The PDK used here is IHP SG13G2 with a modified .lib file: the timing, capacitance and power values were changed, while the .lef, .gds and wire RC files are unchanged. All results below are for the modified .lib, and differ from what the original PDK gives.

===== src/rtl/pulpino_chan_pkg.sv =====
// Shared constants for the PULPino-to-USB byte channel and the status word
// that the register file builds from its flags.
package pulpino_chan_pkg;

    localparam int DEF_DEPTH      = 16;
    localparam int DEF_DATA_WIDTH = 8;

    localparam int STAT_EMPTY_BIT     = 0;
    localparam int STAT_FULL_BIT      = 1;
    localparam int STAT_UNDERFLOW_BIT = 2;

    // One extra bit so a full FIFO (count == depth) is representable.
    function automatic int cnt_w(input int depth);
        return $clog2(depth) + 1;
    endfunction

endpackage


===== src/rtl/toggle_sync.sv =====
// Two-flop synchroniser for a level-toggle signal, followed by an edge
// detector that emits a registered one-cycle event per level change.
module toggle_sync (
    input  logic clk,
    input  logic reset_i,
    input  logic toggle_i,
    output logic event_o
);

    logic r_s1;
    logic r_s2;
    logic r_s3;
    logic r_event;

    // Reset loads the raw input so a toggle held high through reset is not an event.
    always_ff @(posedge clk) begin
        if (reset_i) begin
            r_s1    <= toggle_i;
            r_s2    <= toggle_i;
            r_s3    <= toggle_i;
            r_event <= 1'b0;
        end else begin
            r_s1    <= toggle_i;
            r_s2    <= r_s1;
            r_s3    <= r_s2;
            r_event <= r_s2 ^ r_s3;
        end
    end

    assign event_o = r_event;

endmodule


===== src/rtl/pulpino_to_usb_fifo.sv =====
// Byte FIFO from PULPino firmware (toggle/ack handshake) to the USB register
// file (synchronised pop toggle), with sticky underflow and a flush pulse.
module pulpino_to_usb_fifo
    import pulpino_chan_pkg::*;
#(
    parameter int pDEPTH      = DEF_DEPTH,
    parameter int pDATA_WIDTH = DEF_DATA_WIDTH
) (
    input  logic                     clk,
    input  logic                     reset_i,
    input  logic [pDATA_WIDTH-1:0]   pulpino_data_i,
    input  logic                     pulpino_write_toggle_i,
    output logic                     pulpino_ack_toggle_o,
    input  logic                     usb_pop_toggle_i,
    input  logic                     clear_i,
    output logic [pDATA_WIDTH-1:0]   usb_head_o,
    output logic [$clog2(pDEPTH):0]  usb_count_o,
    output logic                     usb_empty_o,
    output logic                     usb_full_o,
    output logic                     underflow_o
);

    localparam int PTR_W = $clog2(pDEPTH);
    localparam int CNT_W = cnt_w(pDEPTH);
    localparam logic [CNT_W-1:0] DEPTH_C = CNT_W'(pDEPTH);

    logic [pDATA_WIDTH-1:0] r_mem [pDEPTH];
    logic [PTR_W-1:0]       r_wptr;
    logic [PTR_W-1:0]       r_rptr;
    logic [CNT_W-1:0]       r_count;
    logic [pDATA_WIDTH-1:0] r_pend_data;
    logic                   r_pending;
    logic                   r_wr_tog_q;
    logic                   r_ack;
    logic                   r_underflow;

    logic w_pop_evt;
    logic w_wr_edge;
    logic w_push;
    logic w_pop_ok;

    toggle_sync u_pop_sync (
        .clk      (clk),
        .reset_i  (reset_i),
        .toggle_i (usb_pop_toggle_i),
        .event_o  (w_pop_evt)
    );

    // A full FIFO still accepts the pending byte when a pop frees a slot this cycle.
    always_comb begin
        w_wr_edge = pulpino_write_toggle_i ^ r_wr_tog_q;
        w_pop_ok  = w_pop_evt && !clear_i && !reset_i && (r_count != '0);
        w_push    = r_pending && !clear_i && !reset_i &&
                    ((r_count != DEPTH_C) || w_pop_evt);
    end

    always_ff @(posedge clk) begin
        if (w_push) begin
            r_mem[r_wptr] <= r_pend_data;
        end
    end

    always_ff @(posedge clk) begin
        if (reset_i) begin
            r_wptr      <= '0;
            r_rptr      <= '0;
            r_count     <= '0;
            r_pend_data <= '0;
            r_pending   <= 1'b0;
            r_wr_tog_q  <= pulpino_write_toggle_i;
            r_ack       <= 1'b0;
            r_underflow <= 1'b0;
        end else begin
            r_wr_tog_q <= pulpino_write_toggle_i;
            if (clear_i) begin
                r_wptr      <= '0;
                r_rptr      <= '0;
                r_count     <= '0;
                r_underflow <= 1'b0;
                // Dropped byte is still acknowledged so firmware never stalls.
                if (r_pending) begin
                    r_pending <= 1'b0;
                    r_ack     <= ~r_ack;
                end else if (w_wr_edge) begin
                    r_pending   <= 1'b1;
                    r_pend_data <= pulpino_data_i;
                end
            end else begin
                if (w_push) begin
                    r_wptr    <= r_wptr + PTR_W'(1);
                    r_pending <= 1'b0;
                    r_ack     <= ~r_ack;
                end else if (!r_pending && w_wr_edge) begin
                    r_pending   <= 1'b1;
                    r_pend_data <= pulpino_data_i;
                end
                if (w_pop_ok) begin
                    r_rptr <= r_rptr + PTR_W'(1);
                end
                if (w_pop_evt && (r_count == '0)) begin
                    r_underflow <= 1'b1;
                end
                case ({w_push, w_pop_ok})
                    2'b10:   r_count <= r_count + CNT_W'(1);
                    2'b01:   r_count <= r_count - CNT_W'(1);
                    default: r_count <= r_count;
                endcase
            end
        end
    end

    assign pulpino_ack_toggle_o = r_ack;
    assign usb_count_o          = r_count;
    assign usb_empty_o          = (r_count == '0);
    assign usb_full_o           = (r_count == DEPTH_C);
    assign underflow_o          = r_underflow;
    assign usb_head_o           = (r_count == '0) ? '0 : r_mem[r_rptr];

endmodule


===== config.mk =====
export PLATFORM = ihp-sg13g2
export DESIGN_NAME = pulpino_to_usb_fifo
export DESIGN_NICKNAME = d
export VERILOG_FILES = /design/src/rtl/pulpino_chan_pkg.sv /design/src/rtl/toggle_sync.sv /design/src/rtl/pulpino_to_usb_fifo.sv
export SDC_FILE = /design/constraint.sdc
export NUM_CORES = 1
export LEC_CHECK = 0
export BUFFER_PORTS_ARGS = -buffer_cell sg13g2_buf_2
export CAP_MARGIN = 15
export CORE_ASPECT_RATIO = 1.1
export CORE_UTILIZATION = 50
export CTS_CLUSTER_SIZE = 6
export DETAILED_ROUTE_END_ITERATION = 16
export LIB_FILES = /design/modified/sg13g2_stdcell_typ_1p20V_25C.lib
export PLACE_DENSITY = 0.66
export REMOVE_ABC_BUFFERS = 1
export SLEW_MARGIN = 20
export SYNTH_ARGS = -nofsm -noshare
export SYNTH_HDL_FRONTEND = slang
export SYNTH_SLANG_ARGS = --single-unit

===== constraint.sdc =====
create_clock -name clk -period 2.05 [get_ports clk]
set_clock_uncertainty 0.05 [all_clocks]
set_input_delay 0.205 -clock clk [delete_from_list [all_inputs] [get_ports clk]]
set_output_delay 0.205 -clock clk [all_outputs]
set_load 0.05 [all_outputs]

===== ihp-sg13g2_excerpts/config.mk =====
# Some lines of ihp-sg13g2/config.mk
# A value set with ?= is a default, which the design's own settings replace.
export DONT_USE_CELLS += \
sg13g2_lgcp_1 \
sg13g2_sighold \
sg13g2_slgcp_1 \
sg13g2_dfrbp_2
export IO_PLACER_V ?= Metal2
export IO_PLACER_H ?= Metal3
export MIN_ROUTING_LAYER    ?= Metal2
export MAX_ROUTING_LAYER    ?= Metal5

===== ihp-sg13g2_excerpts/tech.lef =====
# Some lines of ihp-sg13g2/lef/sg13g2_tech.lef
LAYER Metal2
  TYPE ROUTING ;
  DIRECTION VERTICAL ;
  PITCH 0.48 ;
  WIDTH 0.20 ;
END Metal2
LAYER Metal3
  TYPE ROUTING ;
  DIRECTION HORIZONTAL ;
  PITCH 0.42 ;
  WIDTH 0.20 ;
END Metal3
LAYER Metal4
  TYPE ROUTING ;
  DIRECTION VERTICAL ;
  PITCH 0.48 ;
  WIDTH 0.20 ;
END Metal4
LAYER Metal5
  TYPE ROUTING ;
  DIRECTION HORIZONTAL ;
  PITCH 0.42 ;
  WIDTH 0.20 ;
END Metal5
# Some lines of ihp-sg13g2/lef/sg13g2_stdcell.lef
SITE CoreSite
  CLASS CORE ;
  SIZE 0.48 BY 3.78 ;
END CoreSite

===== ihp-sg13g2_excerpts/setRC.tcl =====
# Some lines of ihp-sg13g2/setRC.tcl
# Resistance in kohm and capacitance in pF, per um of wire. Final timing uses extracted values instead.
set_layer_rc -layer Metal2 -resistance 2.53519E-03 -capacitance 1.69121E-04
set_layer_rc -layer Metal3 -resistance 1.54329E-03 -capacitance 1.82832E-04
set_layer_rc -layer Metal4 -resistance 6.31424E-04 -capacitance 1.66454E-04
set_layer_rc -layer Metal5 -resistance 6.84051E-04 -capacitance 8.57431E-05
set_wire_rc -signal -resistance 2.07259E-03 -capacitance 1.73072E-04
set_wire_rc -clock -resistance 2.48603E-03 -capacitance 1.44812E-04

===== ihp-sg13g2_excerpts/modified/cells.lib =====
/* modified .lib: these are not the original PDK's values */
/* An excerpt, not the whole library; the values are the modified ones that the flow read. Cells:
   for some kinds of gate, the type with the most total area after synthesis of the first run. It
   also covers part of the worst setup path after synthesis of the first run. Some of that path's
   arcs have their delay table, with only the index points near the path's slews and loads. Where
   several tables fit an arc's edges, the slowest sets its delay; tables that set no delay on this
   path are left out. Further tables are examples, with their first few index points only. Other
   cells, attributes and tables are omitted. */
/* /design/modified/sg13g2_stdcell_typ_1p20V_25C.lib (modified) */
library (sg13g2_stdcell_typ_1p20V_25C) {
  delay_model : table_lookup;
  capacitive_load_unit (1,pf);
  leakage_power_unit : "1pW";
  time_unit : "1ns";
  voltage_unit : "1V";
  nom_voltage : 1.2;
  power_lut_template (POWER_7x7ds1) {
    variable_1 : input_transition_time;
    variable_2 : total_output_net_capacitance;
  }
  lu_table_template (TIMING_DELAY_7x7ds1) {
    variable_1 : input_net_transition;
    variable_2 : total_output_net_capacitance;
  }
  power_lut_template (passive_POWER_7x1ds1) {
    variable_1 : input_transition_time;
  }
  cell (sg13g2_a21oi_1) {
    area : 9.072;
    cell_leakage_power : 97.3055;
    pin (Y) {
      direction : "output";
      function : "!((A1*A2)+B1)";
      timing () {
        related_pin : "B1";
        timing_sense : negative_unate;
        timing_type : combinational;
        when : "(A1 * !A2)";
        cell_rise (TIMING_DELAY_7x7ds1) {
          index_1 ("0.0186, 0.0966");
          index_2 ("0.039, 0.0648");
          values ( \
            "0.394636, 0.614107", \
            "0.446799, 0.666946" \
          );
        }
      }
    }
    pin (A1) {
      direction : "input";
      capacitance : 0.00286322;
    }
    pin (A2) {
      direction : "input";
      capacitance : 0.00289702;
    }
    pin (B1) {
      direction : "input";
      capacitance : 0.00273438;
    }
  }
  cell (sg13g2_and3_1) {
    area : 12.7008;
    cell_leakage_power : 95.3303;
    pin (X) {
      direction : "output";
      function : "(A*B*C)";
      timing () {
        related_pin : "A";
        timing_sense : positive_unate;
        timing_type : combinational;
        cell_rise (TIMING_DELAY_7x7ds1) {
          index_1 ("0.0186, 0.0966");
          index_2 ("0.001, 0.0234, 0.039");
          values ( \
            "0.101587, 0.187024, 0.236702", \
            "0.137521, 0.223534, 0.273538" \
          );
        }
      }
    }
    pin (A) {
      direction : "input";
      capacitance : 0.00261179;
    }
    pin (B) {
      direction : "input";
      capacitance : 0.00258984;
    }
    pin (C) {
      direction : "input";
      capacitance : 0.00259815;
    }
  }
  cell (sg13g2_buf_2) {
    area : 9.072;
    pin (X) {
      direction : "output";
      function : "A";
      timing () {
        related_pin : "A";
        timing_sense : positive_unate;
        timing_type : combinational;
        cell_rise (TIMING_DELAY_7x7ds1) {
          index_1 ("0.0966, 0.174");
          index_2 ("0.001, 0.0468");
          values ( \
            "0.145873, 0.256968", \
            "0.183663, 0.297069" \
          );
        }
      }
    }
    pin (A) {
      direction : "input";
      capacitance : 0.0024621;
    }
  }
  cell (sg13g2_buf_4) {
    area : 14.5152;
    pin (X) {
      direction : "output";
      function : "A";
      timing () {
        related_pin : "A";
        timing_sense : positive_unate;
        timing_type : combinational;
        cell_rise (TIMING_DELAY_7x7ds1) {
          index_1 ("0.0186, 0.0966, 0.174");
          index_2 ("0.001, 0.0936, 0.156");
          values ( \
            "0.110546, 0.228496, 0.297171", \
            "0.175597, 0.295392, 0.363709", \
            "0.221628, 0.345281, 0.413334" \
          );
        }
      }
    }
    pin (A) {
      direction : "input";
      capacitance : 0.00348002;
    }
  }
  cell (sg13g2_buf_8) {
    area : 23.5872;
    cell_leakage_power : 561.079;
    pin (X) {
      direction : "output";
      function : "A";
    }
    pin (A) {
      direction : "input";
      capacitance : 0.00805183;
    }
  }
  cell (sg13g2_dfrbpq_1) {
    area : 48.9888;
    cell_leakage_power : 500.306;
    pin (Q) {
      direction : "output";
      function : "IQ";
      timing () {
        related_pin : "CLK";
        timing_sense : non_unate;
        timing_type : rising_edge;
        cell_rise (TIMING_DELAY_7x7ds1) {
          index_1 ("0.0186, 0.0966, 0.174");
          index_2 ("0.001, 0.0234");
          values ( \
            "0.153186, 0.217125", \
            "0.190005, 0.254508", \
            "0.215161, 0.279545" \
          );
        }
      }
    }
    pin (CLK) {
      direction : "input";
      capacitance : 0.00207726;
      internal_power () {
        rise_power (passive_POWER_7x1ds1) {
          index_1 ("0.0186, 0.0966");
          values ( \
            "0.0125934, 0.012153" \
          );
        }
      }
    }
    pin (D) {
      direction : "input";
      capacitance : 0.00106471;
    }
    pin (RESET_B) {
      direction : "input";
      capacitance : 0.00381499;
    }
    ff (IQ,IQN) {
      clear : "RESET_B'";
      clocked_on : "CLK";
      next_state : "D";
    }
  }
  cell (sg13g2_inv_1) {
    area : 5.4432;
    cell_leakage_power : 50.4026;
    pin (Y) {
      direction : "output";
      function : "!(A)";
      timing () {
        related_pin : "A";
        timing_sense : negative_unate;
        timing_type : combinational;
        cell_rise (TIMING_DELAY_7x7ds1) {
          index_1 ("0.0186, 0.0966, 0.174");
          index_2 ("0.001, 0.0234");
          values ( \
            "0.0271454, 0.112064", \
            "0.0525801, 0.16814", \
            "0.0652863, 0.21256" \
          );
        }
      }
    }
    pin (A) {
      direction : "input";
      capacitance : 0.00275275;
    }
  }
  cell (sg13g2_mux2_1) {
    area : 18.144;
    cell_leakage_power : 263.583;
    pin (X) {
      direction : "output";
      function : "(!S*A0)+(S*A1)";
      timing () {
        related_pin : "S";
        timing_sense : positive_unate;
        timing_type : combinational;
        when : "(!A0 * A1)";
        cell_rise (TIMING_DELAY_7x7ds1) {
          index_1 ("0.0966, 0.174");
          index_2 ("0.001, 0.0234, 0.039");
          values ( \
            "0.19167, 0.30975, 0.383764", \
            "0.231048, 0.350998, 0.425165" \
          );
        }
      }
      internal_power () {
        related_pin : "S";
        rise_power (POWER_7x7ds1) {
          index_1 ("0.0186, 0.0966");
          index_2 ("0.001, 0.0234, 0.039");
          values ( \
            "0.0106198, 0.0110651, 0.0110973", \
            "0.010513, 0.0109357, 0.011004" \
          );
        }
      }
    }
    pin (A0) {
      direction : "input";
      capacitance : 0.00275274;
    }
    pin (A1) {
      direction : "input";
      capacitance : 0.00285576;
    }
    pin (S) {
      direction : "input";
      capacitance : 0.00499981;
    }
  }
  cell (sg13g2_nand2_1) {
    area : 7.2576;
    cell_leakage_power : 53.6221;
    pin (Y) {
      direction : "output";
      function : "!(A*B)";
      timing () {
        related_pin : "A";
        timing_sense : negative_unate;
        timing_type : combinational;
        cell_rise (TIMING_DELAY_7x7ds1) {
          index_1 ("0.0186, 0.0966");
          index_2 ("0.001, 0.0234");
          values ( \
            "0.0272616, 0.104232", \
            "0.0524467, 0.155416" \
          );
        }
      }
    }
    pin (A) {
      direction : "input";
      capacitance : 0.00245304;
    }
    pin (B) {
      direction : "input";
      capacitance : 0.0025314;
    }
  }
  cell (sg13g2_nor2_1) {
    area : 7.2576;
    cell_leakage_power : 57.2172;
    pin (Y) {
      direction : "output";
      function : "!(A+B)";
      timing () {
        related_pin : "A";
        timing_sense : negative_unate;
        timing_type : combinational;
        cell_rise (TIMING_DELAY_7x7ds1) {
          index_1 ("0.0186, 0.0966, 0.174");
          index_2 ("0.001, 0.0234, 0.039");
          values ( \
            "0.0448843, 0.185021, 0.281085", \
            "0.0702033, 0.218323, 0.314709", \
            "0.0839608, 0.24738, 0.344996" \
          );
        }
      }
    }
    pin (A) {
      direction : "input";
      capacitance : 0.00291905;
    }
    pin (B) {
      direction : "input";
      capacitance : 0.0028023;
    }
  }
  cell (sg13g2_o21ai_1) {
    area : 9.072;
    cell_leakage_power : 148.169;
    pin (Y) {
      direction : "output";
      function : "!((A1+A2)*B1)";
      timing () {
        related_pin : "A2";
        timing_sense : negative_unate;
        timing_type : combinational;
        cell_fall (TIMING_DELAY_7x7ds1) {
          index_1 ("0.0186, 0.0966");
          index_2 ("0.001, 0.0234, 0.039");
          values ( \
            "0.0585904, 0.199173, 0.294811", \
            "0.0932227, 0.251424, 0.348298" \
          );
        }
      }
      internal_power () {
        related_pin : "B1";
        rise_power (POWER_7x7ds1) {
          index_1 ("0.0186, 0.0966, 0.174");
          index_2 ("0.001, 0.0234");
          values ( \
            "0.00245112, 0.00319442", \
            "0.00222914, 0.00285281", \
            "0.00244375, 0.00264344" \
          );
        }
      }
    }
    pin (A1) {
      direction : "input";
      capacitance : 0.00350641;
    }
    pin (A2) {
      direction : "input";
      capacitance : 0.00347422;
    }
    pin (B1) {
      direction : "input";
      capacitance : 0.00333802;
    }
  }
  cell (sg13g2_or3_1) {
    area : 12.7008;
    cell_leakage_power : 85.3461;
    pin (X) {
      direction : "output";
      function : "(A+B+C)";
      timing () {
        related_pin : "A";
        timing_sense : positive_unate;
        timing_type : combinational;
        cell_rise (TIMING_DELAY_7x7ds1) {
          index_1 ("0.0186, 0.0966, 0.174");
          index_2 ("0.001, 0.0234");
          values ( \
            "0.0632653, 0.129553", \
            "0.103333, 0.170007", \
            "0.130574, 0.198319" \
          );
        }
      }
    }
    pin (A) {
      direction : "input";
      capacitance : 0.00241263;
    }
    pin (B) {
      direction : "input";
      capacitance : 0.0023507;
    }
    pin (C) {
      direction : "input";
      capacitance : 0.00223486;
    }
  }
  cell (sg13g2_tiehi) {
    area : 7.2576;
    cell_leakage_power : 36.001;
    pin (L_HI) {
      direction : "output";
      function : "1";
    }
  }
  cell (sg13g2_xnor2_1) {
    area : 14.5152;
    cell_leakage_power : 169.447;
    pin (Y) {
      direction : "output";
      function : "!(A^B)";
      timing () {
        related_pin : "A";
        timing_sense : non_unate;
        timing_type : combinational;
        cell_rise (TIMING_DELAY_7x7ds1) {
          index_1 ("0.0186, 0.0966, 0.174");
          index_2 ("0.001, 0.0234");
          values ( \
            "0.0723468, 0.247932", \
            "0.108977, 0.290715", \
            "0.131733, 0.327668" \
          );
        }
      }
    }
    pin (A) {
      direction : "input";
      capacitance : 0.0053407;
    }
    pin (B) {
      direction : "input";
      capacitance : 0.00483389;
    }
  }
}

# results with the modified .lib
# Cells and area after synthesis of the first run, for the excerpt's cell types
# cell count total_area_um2
set synth_cell_usage {}
lappend synth_cell_usage {dfrbpq_1 161 7887.2}
lappend synth_cell_usage {mux2_1 139 2522.0}
lappend synth_cell_usage {o21ai_1 34 308.4}
lappend synth_cell_usage {buf_8 11 259.5}
lappend synth_cell_usage {a21oi_1 28 254.0}
lappend synth_cell_usage {buf_4 15 217.7}
lappend synth_cell_usage {nand2_1 18 130.6}
lappend synth_cell_usage {nor2_1 18 130.6}
lappend synth_cell_usage {buf_2 12 108.9}
lappend synth_cell_usage {xnor2_1 6 87.1}
lappend synth_cell_usage {or3_1 5 63.5}
lappend synth_cell_usage {inv_1 8 43.5}
lappend synth_cell_usage {and3_1 3 38.1}
lappend synth_cell_usage {tiehi 1 7.3}
lappend synth_cell_usage {{types not in the excerpt (22)} 115 2068.3}
lappend synth_cell_usage {{all cells} 574 14126.8}

# Worst setup path after synthesis of the first run, arc by arc
# No wires, ideal clock.
dict set report synth_path_start {
  path_kind {flip-flop to output port}
  launch_clock_arrival_ns 0.0000
}
# cell arc edges input_slew_ns load_cap_pF arc_delay_ns t_out_ns
set synth_path_arcs {}
lappend synth_path_arcs {dfrbpq_1 CLK->Q rise->rise 0.0000 0.0036 0.1519 0.1519}
lappend synth_path_arcs {buf_4 A->X rise->rise 0.0267 0.0231 0.1455 0.2974}
lappend synth_path_arcs {buf_4 A->X rise->rise 0.0630 0.0854 0.2561 0.5534}
lappend synth_path_arcs {buf_2 A->X rise->rise 0.1554 0.0395 0.2695 0.8229}
lappend synth_path_arcs {mux2_1 S->X rise->rise 0.1435 0.0037 0.2297 1.0526}
lappend synth_path_arcs {o21ai_1 A2->Y rise->fall 0.0609 0.0027 0.0885 1.1412}
lappend synth_path_arcs {a21oi_1 B1->Y fall->rise 0.0885 0.0500 0.5352 1.6764}
dict set report synth_capture {
  t_arrival_ns 1.6764
  required_time_ns 1.7950
  slack_ns 0.1186
}

# results with the modified .lib
==> results of run 1 <==
[power groups by stage]
stage	logic (uW)	clock network, uW	registers (uW)
after floorplan	169	0	5030
after global placement	274	0	5020
after detailed placement	279	0	5020
after CTS	301	3520	4960
after global routing	340	3690	4960
final	310	3490	4960
[layer usage]
layer   vias up  GRT usage  part of all wire
Metal1     2595          -                 -
Metal2     2206      0.203              0.55
Metal3       59      0.123              0.43
Metal4        2   0.000431             0.018
Metal5        -          0           0.00017
[registers in the layout, summed over array words and instances (netlist names), named ones only]
| signal | flops |
|---|---|
| u_pop_sync.r_s2 | 1 |
| usb_count_o | 5 |
| u_pop_sync.r_s3 | 1 |
| r_wr_tog_q | 1 |
| u_pop_sync.event_o | 1 |
| r_pending | 1 |
| r_wptr | 4 |
| u_pop_sync.r_s1 | 1 |
| underflow_o | 1 |
| r_pend_data | 8 |
| pulpino_ack_toggle_o | 1 |
| r_rptr | 4 |
| r_mem | 128 |
[stage by stage]
stage               total power (uW)  setup TNS (ns)
floorplan                       5200           -2.30
global placement                5290               0
detailed placement              5300        -0.00337
CTS                             8780           -3.27
global route                    8990           -3.93
finish                          8760           -2.85
[logic make-up (layout without fill, tap and decap cells)]
kind of cell / count (synthesis) / after routing / synth area share
mux: 171 / 171 / 0.265
flops: 161 / 161 / 0.558
simple gates: 92 / 92 / 0.0606
compound gates: 71 / 71 / 0.0484
buf+inv: 71 / 174 / 0.0601
xor+xnor: 7 / 7 / 0.00719
other cells: 1 / 161 / 0.000514
[layout by cell type (no fill, tap or decap), types with 4 or more instances in the layout]
master,netlist,final
nor4_1,4,4
nand2_1,18,13
dlygate4sd3_1,0,12
nand2_2,0,5
and2_1,4,4
o21ai_1,34,34
buf_4,15,8
buf_8,11,49
inv_1,8,8
a21oi_1,28,24
buf_1,24,47
xnor2_1,6,6
buf_16,1,19
dfrbpq_1,161,158
or3_1,5,5
nor2_1,18,18
tiehi,1,161
nor3_1,6,6
nand2b_1,14,14
a21oi_2,3,7
buf_2,12,31
nand3_1,6,6
mux2_1,139,138
mux4_1,32,32
[timing repair]
item | in CTS | in global routing
setup buffers | 2 | 8
resized for setup | 31 | 13
setup endpoints to repair | 10 | 32
hold buffers | 12 | 0
pin swaps | 2 | 1
gates cloned | 0 | 0
endpoints found under the hold margin | 14 | 0
[worst min-delay path by stage]
stage                        startpoint                        to  slack [ns]  cells past startpoint
2_1_floorplan    pulpino_write_toggle_i        r_wr_tog_q$_DFF_P_        0.19                      0
3_3_place_gp   underflow_o$_SDFFE_PP0P_  underflow_o$_SDFFE_PP0P_        0.24                      2
3_5_place_dp   underflow_o$_SDFFE_PP0P_  underflow_o$_SDFFE_PP0P_        0.26                      2
4_1_cts          pulpino_write_toggle_i        r_wr_tog_q$_DFF_P_        0.26                      2
5_1_grt          pulpino_write_toggle_i        r_wr_tog_q$_DFF_P_        0.18                      2
6_report       underflow_o$_SDFFE_PP0P_  underflow_o$_SDFFE_PP0P_        0.26                      2
[tightest hold or removal path: stages (launching register included)]
cell,delay [ns]
dfrbpq_1,0.18
a21oi_1,0.06
nor2_1,0.04
[layout make-up]
cell class                 instances  area [sq um]  share of cell area
clock buffer                      50          1510              0.0865
inverter                           8          43.5             0.00249
multi-input combinational        341          5430               0.310
sequential                       161          7890               0.451
tie                              161          1170              0.0668
timing repair buffer             116          1440              0.0824
==> impl_metrics.csv, run 1 <==
group,metric,value,unit
setup_path,crit_chain,"buf_16 > mux4_1 > mux2_1 > o21ai_1 > a21oi_2 > buf_8",
timing,hold_viol,0,
route,drt_pass1_iterations,4,
setup_path,path_delay_family,"multiplexers",
timing,hold_ws,0.262,ns
route,via_per_inst,5.81,
pwr,pwr-share-clk,0.398,
synth,postSynthCellCount,574,
timing,fmax,402,MHz
clock_network,htree_num_levels,5,
clock_network,cts_root_buffer,"buf_8",
route,final_antenna_net_count,0,
synth,yosysWarnings,1,
timing,fin_crit,2.49,ns
synth,netlist.area_leader.share,0.558,
setup_path,timing.rr.start,"usb_count_o[1]$_SDFFE_PP0P_",
setup_path,end_kind,"output pin",
timing,tightest_slew,0.509,ns
setup_path,critPathLaunchType,"register",
setup_path,crit_path_end,"usb_head_o[5]",
min_path,hold_class,"reg2reg",
finish,drive_above_1_share,0.151,
placed_design,placed_cells,765,
global_route,antenna_found_initial,0,
route,wl_metal2,13.4,mm
synth,seq_area_frac_synth,0.558,
synth,synth_most_common_cell,"dfrbpq_1",
timing,setup_violations,8,
placed_design,gp_congestion,0.491,
global_route,grt_usage,0.0793,
floorplan,dieArea,0.0413,sq mm
clock_network,max-clock-path-buffers,3,
clock_network,clk_latency,0.63,ns
finish,area_growth,23.7,%
clock_network,clk_pin_slew_worst_paths,0.04,ns
setup_path,worstSetupPathDepth,6,
floorplan,rows,46,
pwr,leakagePower,0.548,uW
pwr,intPower,7670,uW
synth,yosysTopAreaCell,"dfrbpq_1",
pwr,switching_power,1100,uW
floorplan,die_w,195,um
clock_network,cts_sinks,161,
timing,maxSlewViolCount,0,
global_route,grt_pass1_wl,37.0,mm
route,vias,4862,
finish,n_fill_cell,1288,
timing,period_share,1.21,
run,max_cap_viol_count,0,
synth,yosys-top-cells-count,"dfrbpq_1 (161), mux2_1 (139), o21ai_1 (34)",
setup_path,worstSetupPathType,"reg2out",
pwr,seq_power_share,0.566,
global_route,grt_max_degree,17,
pwr,ir_drop,4.88,mV
pwr,power.density_cell_area,501,mW/mm^2
clock_network,numCtsBuffers,49,
floorplan,die_h,211,um
setup_path,slowest_stage,"mux4_1",
status,violations,"fanout limit, setup timing",
pwr,swShare,0.125,
placed_design,port_buffers,29,
global_route,grt_pass1_vias,5263,
route,route.metal4.wl,441,um
placed_design,placed_area,0.0154,sq mm
placed_design,post-place-ws,-0.00337,ns
synth,synth_area,0.0141,sq mm
synth,ys.flop_type,"dfrbpq_1",
timing,relSlewSlack,0.797,
status,status,"finished, violations left",
floorplan,fp.coreArea,0.0278,sq mm
setup_path,reg2reg_slack,0.17,ns
clock_network,cts_tree,"done",
synth,yosys-top-cells-area,"dfrbpq_1 (56%), mux2_1 (18%), mux4_1 (8.6%)",
setup_path,critical-path-max-stage-delay,0.47,ns
placed_design,hpwlAfterDp,17.3,mm
pwr,p_comb_frac,0.035,
floorplan,start_util,0.508,
setup_path,path_max_fanout,8,
finish,fin_nets,851,
setup_path,crit_arrival,2.23,ns
global_route,globalRoute.totalOverflow,0,
synth,ys_types,36,
route,routed_wl,24.1,mm
floorplan,io_pins,30,
setup_path,path_buf_inv,2,
floorplan,nWellTaps,0,
timing,drv_fanout,1,
route,metal3_length,10.3,mm
route,drtIter0Drc,247,
synth,synth.avg_cell_area,24.6,sq um
setup_path,rr_endpoint,"r_mem[13][0]$_DFFE_PP_",
timing,rsz0062_at_grt,"true",
route,drcViolationCount,0,
route,avgRoutedWirePerCell,28.8,um
timing,worst_slack,-0.435,ns
finish,final_core_utilization,0.629,
setup_path,ff2ff_path_depth,6,
setup_path,crit_required,1.79,ns
finish,layoutNonFillerInstCount,837,
finish,finalInstanceArea,0.0175,sq mm
finish,antennaDiodeCount,0,
synth,yosys_register_bits,161,
(Power assumes the default switching activity.)
==> run 2: changes to the inputs <==
--- a/config.mk
+++ b/config.mk
@@ -12,9 +12,11 @@
 export CTS_CLUSTER_SIZE = 6
 export DETAILED_ROUTE_END_ITERATION = 16
 export LIB_FILES = /design/modified/sg13g2_stdcell_typ_1p20V_25C.lib
+export MAX_ROUTING_LAYER = Metal4
 export PLACE_DENSITY = 0.66
 export REMOVE_ABC_BUFFERS = 1
 export SLEW_MARGIN = 20
 export SYNTH_ARGS = -nofsm -noshare
 export SYNTH_HDL_FRONTEND = slang
+export SYNTH_HIERARCHICAL = 1
 export SYNTH_SLANG_ARGS = --single-unit
# results with the modified .lib
==> run 2 against run 1 <==
Net effect:
- the run still ends with fanout limit, setup timing unresolved
- cell count decreased by 0.84%
- fmax decreased by 0.54%
- flip-flop and latch count unchanged
- global-route usage increased by 3.4 points
- critical path depth unchanged
- critical endpoint is now usb_head_o[2]
- highest routed layer is now Metal4
==> impl_metrics.csv, run 2 <==
group,metric,value,unit
status,status,"finished, violations left",
status,violations,"fanout limit, setup timing",
pwr,switching_power,1140,uW
synth,yosys-top-cells-area,"dfrbpq_1 (56%), mux2_1 (18%), mux4_1 (8.6%)",
clock_network,clk_pin_slew_worst_paths,0.04,ns
setup_path,slowest_stage,"mux4_1",
route,drcViolationCount,0,
global_route,grt_pass1_vias,5372,
synth,yosysWarnings,4,
synth,synth_area,0.0141,sq mm
synth,postSynthCellCount,575,
route,vias,4862,
finish,n_fill_cell,1248,
pwr,p_comb_frac,0.040,
timing,period_share,1.22,
placed_design,gp_congestion,0.650,
route,avgRoutedWirePerCell,29.5,um
global_route,grt_max_degree,17,
timing,tightest_slew,0.638,ns
finish,layout_commonest_cell,"tiehi",
timing,relSlewSlack,0.746,
route,final_antenna_net_count,0,
floorplan,rows,46,
timing,worst_slack,-0.449,ns
finish,final_cell_mix,"tiehi (161), dfrbpq_1 (157), mux2_1 (142)",
synth,synth.avg_cell_area,24.6,sq um
min_path,hold_class,"reg2reg",
finish,largest_reg_flops,128,
synth,ys_types,35,
setup_path,crit_required,1.79,ns
timing,rsz0062_at_grt,"true",
synth,yosys-top-cells-count,"dfrbpq_1 (161), mux2_1 (142), o21ai_1 (35)",
clock_network,clk_latency,0.62,ns
synth,ys.flop_type,"dfrbpq_1",
route,route.metal4.wl,556,um
clock_network,cts_tree,"done",
pwr,power,8830,uW
route,wl_metal2,13.5,mm
setup_path,path_max_fanout,7,
placed_design,port_buffers,29,
pwr,seq_power_share,0.563,
route,drtIter0Drc,218,
route,top_layer_used,"Metal4",
finish,area_growth,24.2,%
finish,antennaDiodeCount,0,
clock_network,numCtsBuffers,49,
synth,seq_area_frac_synth,0.558,
route,routed_wl,24.5,mm
clock_network,cts_root_buffer,"buf_8",
setup_path,path_buf_inv,2,
floorplan,io_pins,30,
timing,drv_fanout,1,
finish,drive_above_1_share,0.153,
setup_path,crit_chain,"buf_16 > mux4_1 > mux2_1 > o21ai_1 > a21oi_2 > buf_8",
route,metal3_length,10.5,mm
synth,synth_most_common_cell,"dfrbpq_1",
pwr,power.density_cell_area,503,mW/mm^2
setup_path,crit_arrival,2.24,ns
setup_path,end_kind,"output pin",
timing,maxSlewViolCount,0,
run,max_cap_viol_count,0,
route,drt_pass1_iterations,4,
route,via_per_inst,5.86,
pwr,pwr-share-clk,0.397,
finish,fin_nets,844,
timing,fin_crit,2.50,ns
synth,netlist.area_leader.share,0.558,
setup_path,critical-path-max-stage-delay,0.40,ns
pwr,leakagePower,0.555,uW
synth,yosysTopAreaCell,"dfrbpq_1",
setup_path,worstSetupPathType,"reg2out",
timing,setup_violations,8,
finish,final_core_utilization,0.632,
floorplan,dieArea,0.0413,sq mm
global_route,antenna_found_initial,0,
global_route,grt_usage,0.113,
pwr,swShare,0.129,
synth,yosys_register_bits,161,
floorplan,start_util,0.509,
pwr,intPower,7690,uW
floorplan,die_h,211,um
clock_network,cts_sinks,161,
setup_path,critPathLaunchType,"register",
timing,fmax,400,MHz
global_route,grt_pass1_wl,37.9,mm
timing,hold_viol,0,
setup_path,path_delay_family,"multiplexers",
floorplan,fp.coreArea,0.0278,sq mm
global_route,globalRoute.totalOverflow,0,
placed_design,hpwlAfterDp,17.8,mm
clock_network,htree_num_levels,5,
pwr,ir_drop,5.89,mV
finish,largest_register,"r_mem",
clock_network,max-clock-path-buffers,3,
floorplan,nWellTaps,0,
floorplan,die_w,195,um
[run 2: tightest hold or removal path, stage by stage, from the launching register on]
cell      delay [ns]
dfrbpq_1        0.18
a21oi_1         0.07
nor2_1          0.04
[run 2: path summary, 6_finish.rpt]
kind,to,cells past startpoint,start,slack [ns]
min,underflow_o$_SDFFE_PP0P_,2,underflow_o$_SDFFE_PP0P_,0.27
max,usb_head_o[2],6,register,-0.45
max reg2reg,r_mem[11][4]$_DFFE_PP_,5,usb_count_o[2]$_SDFFE_PP0P_,0.22
min reg2reg,underflow_o$_SDFFE_PP0P_,2,underflow_o$_SDFFE_PP0P_,0.27
[run 2: kinds of logic (layout without fill, tap and decap cells)]
kind of cell	Yosys count	count (layout)	share of synthesized area
buf+inv	67	163	0.0579
xor+xnor	5	5	0.00513
mux	176	176	0.271
other cells	2	161	0.00103
flops	161	161	0.558
compound gates	66	66	0.0430
simple gates	98	98	0.0638
[run 2: layout make-up]
type / instances / area, sq um / share of cell area
multi-input cells: 345 / 5460 / 0.311
tie cells: 161 / 1170 / 0.0665
clock buffers: 50 / 1510 / 0.0861
flip-flops and latches: 161 / 7890 / 0.449
repair buffers: 108 / 1500 / 0.0855
inverters: 5 / 29.0 / 0.00165
[run 2: metal layers]
metal | GRT usage | vias to the layer above
Metal3 | 0.126 | 71
Metal1 | - | 2580
Metal2 | 0.209 | 2211
Metal5 | - | -
Metal4 | 0.000863 | 0
[run 2: stage by stage]
stage | setup WS [ns] | TNS [ns] | cell area, sq um | hold WS (ns) | cells
after floorplan | -0.390 | -2.24 | 14500 | 0.187 | 672
after global placement | 0.0608 | 0 | 15500 | 0.245 | 765
after detailed placement | 0.00657 | 0 | 15500 | 0.270 | 765
after CTS | -0.445 | -3.21 | 17400 | 0.253 | 827
after global routing | -0.587 | -4.12 | 17600 | 0.258 | 830
final | -0.449 | -3.02 | 17600 | 0.272 | 830
[run 2: what timing repair did]
action	4_1_cts	5_1_grt
setup buffers	0	3
gates cloned	0	0
hold endpoints to repair	15	0
hold buffers	12	0
resized for setup	30	11
pin swaps	2	5
endpoints found under the setup margin	9	9
[run 2: power groups by stage]
| stage | Clock, uW | Combinational [uW] | Sequential, uW |
|---|---|---|---|
| floorplan | 0 | 197 | 5040 |
| global placement | 0 | 315 | 5030 |
| detailed placement | 0 | 322 | 5030 |
| CTS | 3540 | 347 | 4970 |
| global route | 3690 | 390 | 4970 |
| finish | 3510 | 355 | 4970 |
==> run 3: changes to the inputs <==
--- a/config.mk
+++ b/config.mk
@@ -13,7 +13,7 @@
 export DETAILED_ROUTE_END_ITERATION = 16
 export LIB_FILES = /design/modified/sg13g2_stdcell_typ_1p20V_25C.lib
 export MAX_ROUTING_LAYER = Metal4
-export PLACE_DENSITY = 0.66
+export PLACE_DENSITY = 0.69
 export REMOVE_ABC_BUFFERS = 1
 export SLEW_MARGIN = 20
 export SYNTH_ARGS = -nofsm -noshare
==> constraint.sdc (replaced) <==
create_clock -name clk -period 2.11 [get_ports clk]
set_clock_uncertainty 0.05 [all_clocks]
set_input_delay 0.211 -clock clk [delete_from_list [all_inputs] [get_ports clk]]
set_output_delay 0.211 -clock clk [all_outputs]
set_load 0.05 [all_outputs]
# results with the modified .lib
==> run 3 against run 2 <==
Net effect:
- the run still ends with fanout limit, setup timing unresolved
- critical path type unchanged
- sequential share of layout area is 0.50 points higher
- global-route usage hardly changed
- routed wire length is 1.3% lower
==> impl_metrics.csv, run 3 (same netlist as run 2, synthesis figures left out) <==
group,metric,value,unit
status,status,"finished, violations left",
status,violations,"fanout limit, setup timing",
placed_design,placed_area,0.0154,sq mm
timing,drv_fanout,1,
finish,layout_commonest_cell,"tiehi",
floorplan,start_util,0.509,
global_route,grt_pass1_vias,5499,
timing,setup_violations,8,
route,avgRoutedWirePerCell,29.1,um
finish,finalInstanceArea,0.0174,sq mm
timing,rsz0062_at_grt,"true",
finish,layoutNonFillerInstCount,831,
setup_path,path_delay_family,"multiplexers",
floorplan,die_h,211,um
finish,final_core_utilization,0.625,
finish,antennaDiodeCount,0,
global_route,grt_max_degree,17,
route,drcViolationCount,0,
setup_path,worstSetupPathType,"reg2out",
floorplan,nWellTaps,0,
finish,drive_above_1_share,0.142,
setup_path,crit_chain,"buf_16 > mux4_1 > mux2_1 > o21ai_1 > a21oi_2 > buf_8",
clock_network,cts_sinks,161,
placed_design,placed_cells,764,
timing,relSlewSlack,0.680,
timing,hold_ws,0.263,ns
setup_path,path_buf_inv,2,
timing,maxSlewViolCount,0,
timing,period_share,1.18,
setup_path,critical-path-max-stage-delay,0.38,ns
timing,worst_slack,-0.376,ns
setup_path,path_max_fanout,5,
floorplan,io_pins,30,
pwr,power.density_cell_area,494,mW/mm^2
setup_path,slowest_stage,"mux4_1",
pwr,ir_drop,6.74,mV
floorplan,dieArea,0.0413,sq mm
timing,fin_crit,2.49,ns
timing,hold_viol,0,
route,vias,4982,
finish,largest_register,"r_mem",
global_route,grt_pass1_wl,38.3,mm
clock_network,cts_root_buffer,"buf_8",
setup_path,crit_arrival,2.23,ns
global_route,grt_usage,0.113,
floorplan,fp.coreArea,0.0278,sq mm
clock_network,cts_tree,"done",
global_route,antenna_found_initial,0,
placed_design,hpwlAfterDp,17.4,mm
timing,fmax,402,MHz
finish,fin_nets,845,
finish,area_growth,22.8,%
clock_network,clk_latency,0.61,ns
run,max_cap_viol_count,0,
finish,largest_reg_flops,128,
clock_network,max-clock-path-buffers,3,
setup_path,crit_required,1.85,ns
route,final_antenna_net_count,0,
route,drtIter0Drc,184,
setup_path,end_kind,"output pin",
pwr,power,8580,uW
floorplan,die_w,195,um
min_path,hold_class,"reg2reg",
route,via_per_inst,6.00,
pwr,leakagePower,0.551,uW
clock_network,htree_num_levels,5,
global_route,globalRoute.totalOverflow,0,
finish,final_cell_mix,"tiehi (161), dfrbpq_1 (159), mux2_1 (142)",
route,routed_wl,24.2,mm
clock_network,clk_pin_slew_worst_paths,0.04,ns
timing,tightest_slew,0.802,ns
clock_network,numCtsBuffers,49,
placed_design,port_buffers,29,
placed_design,gp_congestion,0.617,
setup_path,critPathLaunchType,"register",
floorplan,rows,46,
route,drt_pass1_iterations,4,
-- run 3: stage by stage --
stage / setup slack [ns] / TNS [ns]
final: -0.376 / -2.69
after global routing: -0.515 / -3.82
after CTS: -0.416 / -2.98
after detailed placement: 0.0730 / 0
after global placement: 0.0626 / 0
after floorplan: -0.336 / -1.81
-- run 3: final timing paths --
check                               from                        to  slack, ns  depth (start not counted)
min reg2reg     underflow_o$_SDFFE_PP0P_  underflow_o$_SDFFE_PP0P_       0.26                          2
max                             register             usb_head_o[0]      -0.38                          6
min             underflow_o$_SDFFE_PP0P_  underflow_o$_SDFFE_PP0P_       0.26                          2
max reg2reg  usb_count_o[2]$_SDFFE_PP0P_     r_mem[3][7]$_DFFE_PP_       0.15                          5
-- run 3: metal layers --
metal / up-vias / global-route usage / wire, um
Metal5: - / - / 0
Metal4: 0 / 0.00259 / 430
Metal3: 82 / 0.125 / 10400
Metal2: 2320 / 0.207 / 13300
Metal1: 2580 / - / -
-- run 3: power by group --
part / internal [uW] / switching (uW) / total [uW]
Sequential: 4790 / 35.4 / 4820
Clock: 2520 / 894 / 3410
Combinational: 172 / 176 / 348
-- run 3: timing repair --
item / CTS / global route
gates resized for setup: 24 / 9
hold buffers: 12 / 0
hold endpoints to repair: 15 / 0
setup buffers: 4 / 2
setup endpoints to repair: 9 / 11
pin swaps: 0 / 3
-- run 3: worst min-delay path, delay by kind of cell (launching register included) --
kind	cells	cell delay, ns
flops	1	0.17
compound gates	1	0.07
simple gates	1	0.04
-- run 3: cell type report --
cell class | count | area [sq um]
multi-input cells | 345 | 5450
inverters | 5 | 29.0
clock buffers | 50 | 1510
flip-flops and latches | 161 | 7890
fillers | 1297 | 10400
tie cells | 161 | 1170
repair buffers | 109 | 1310
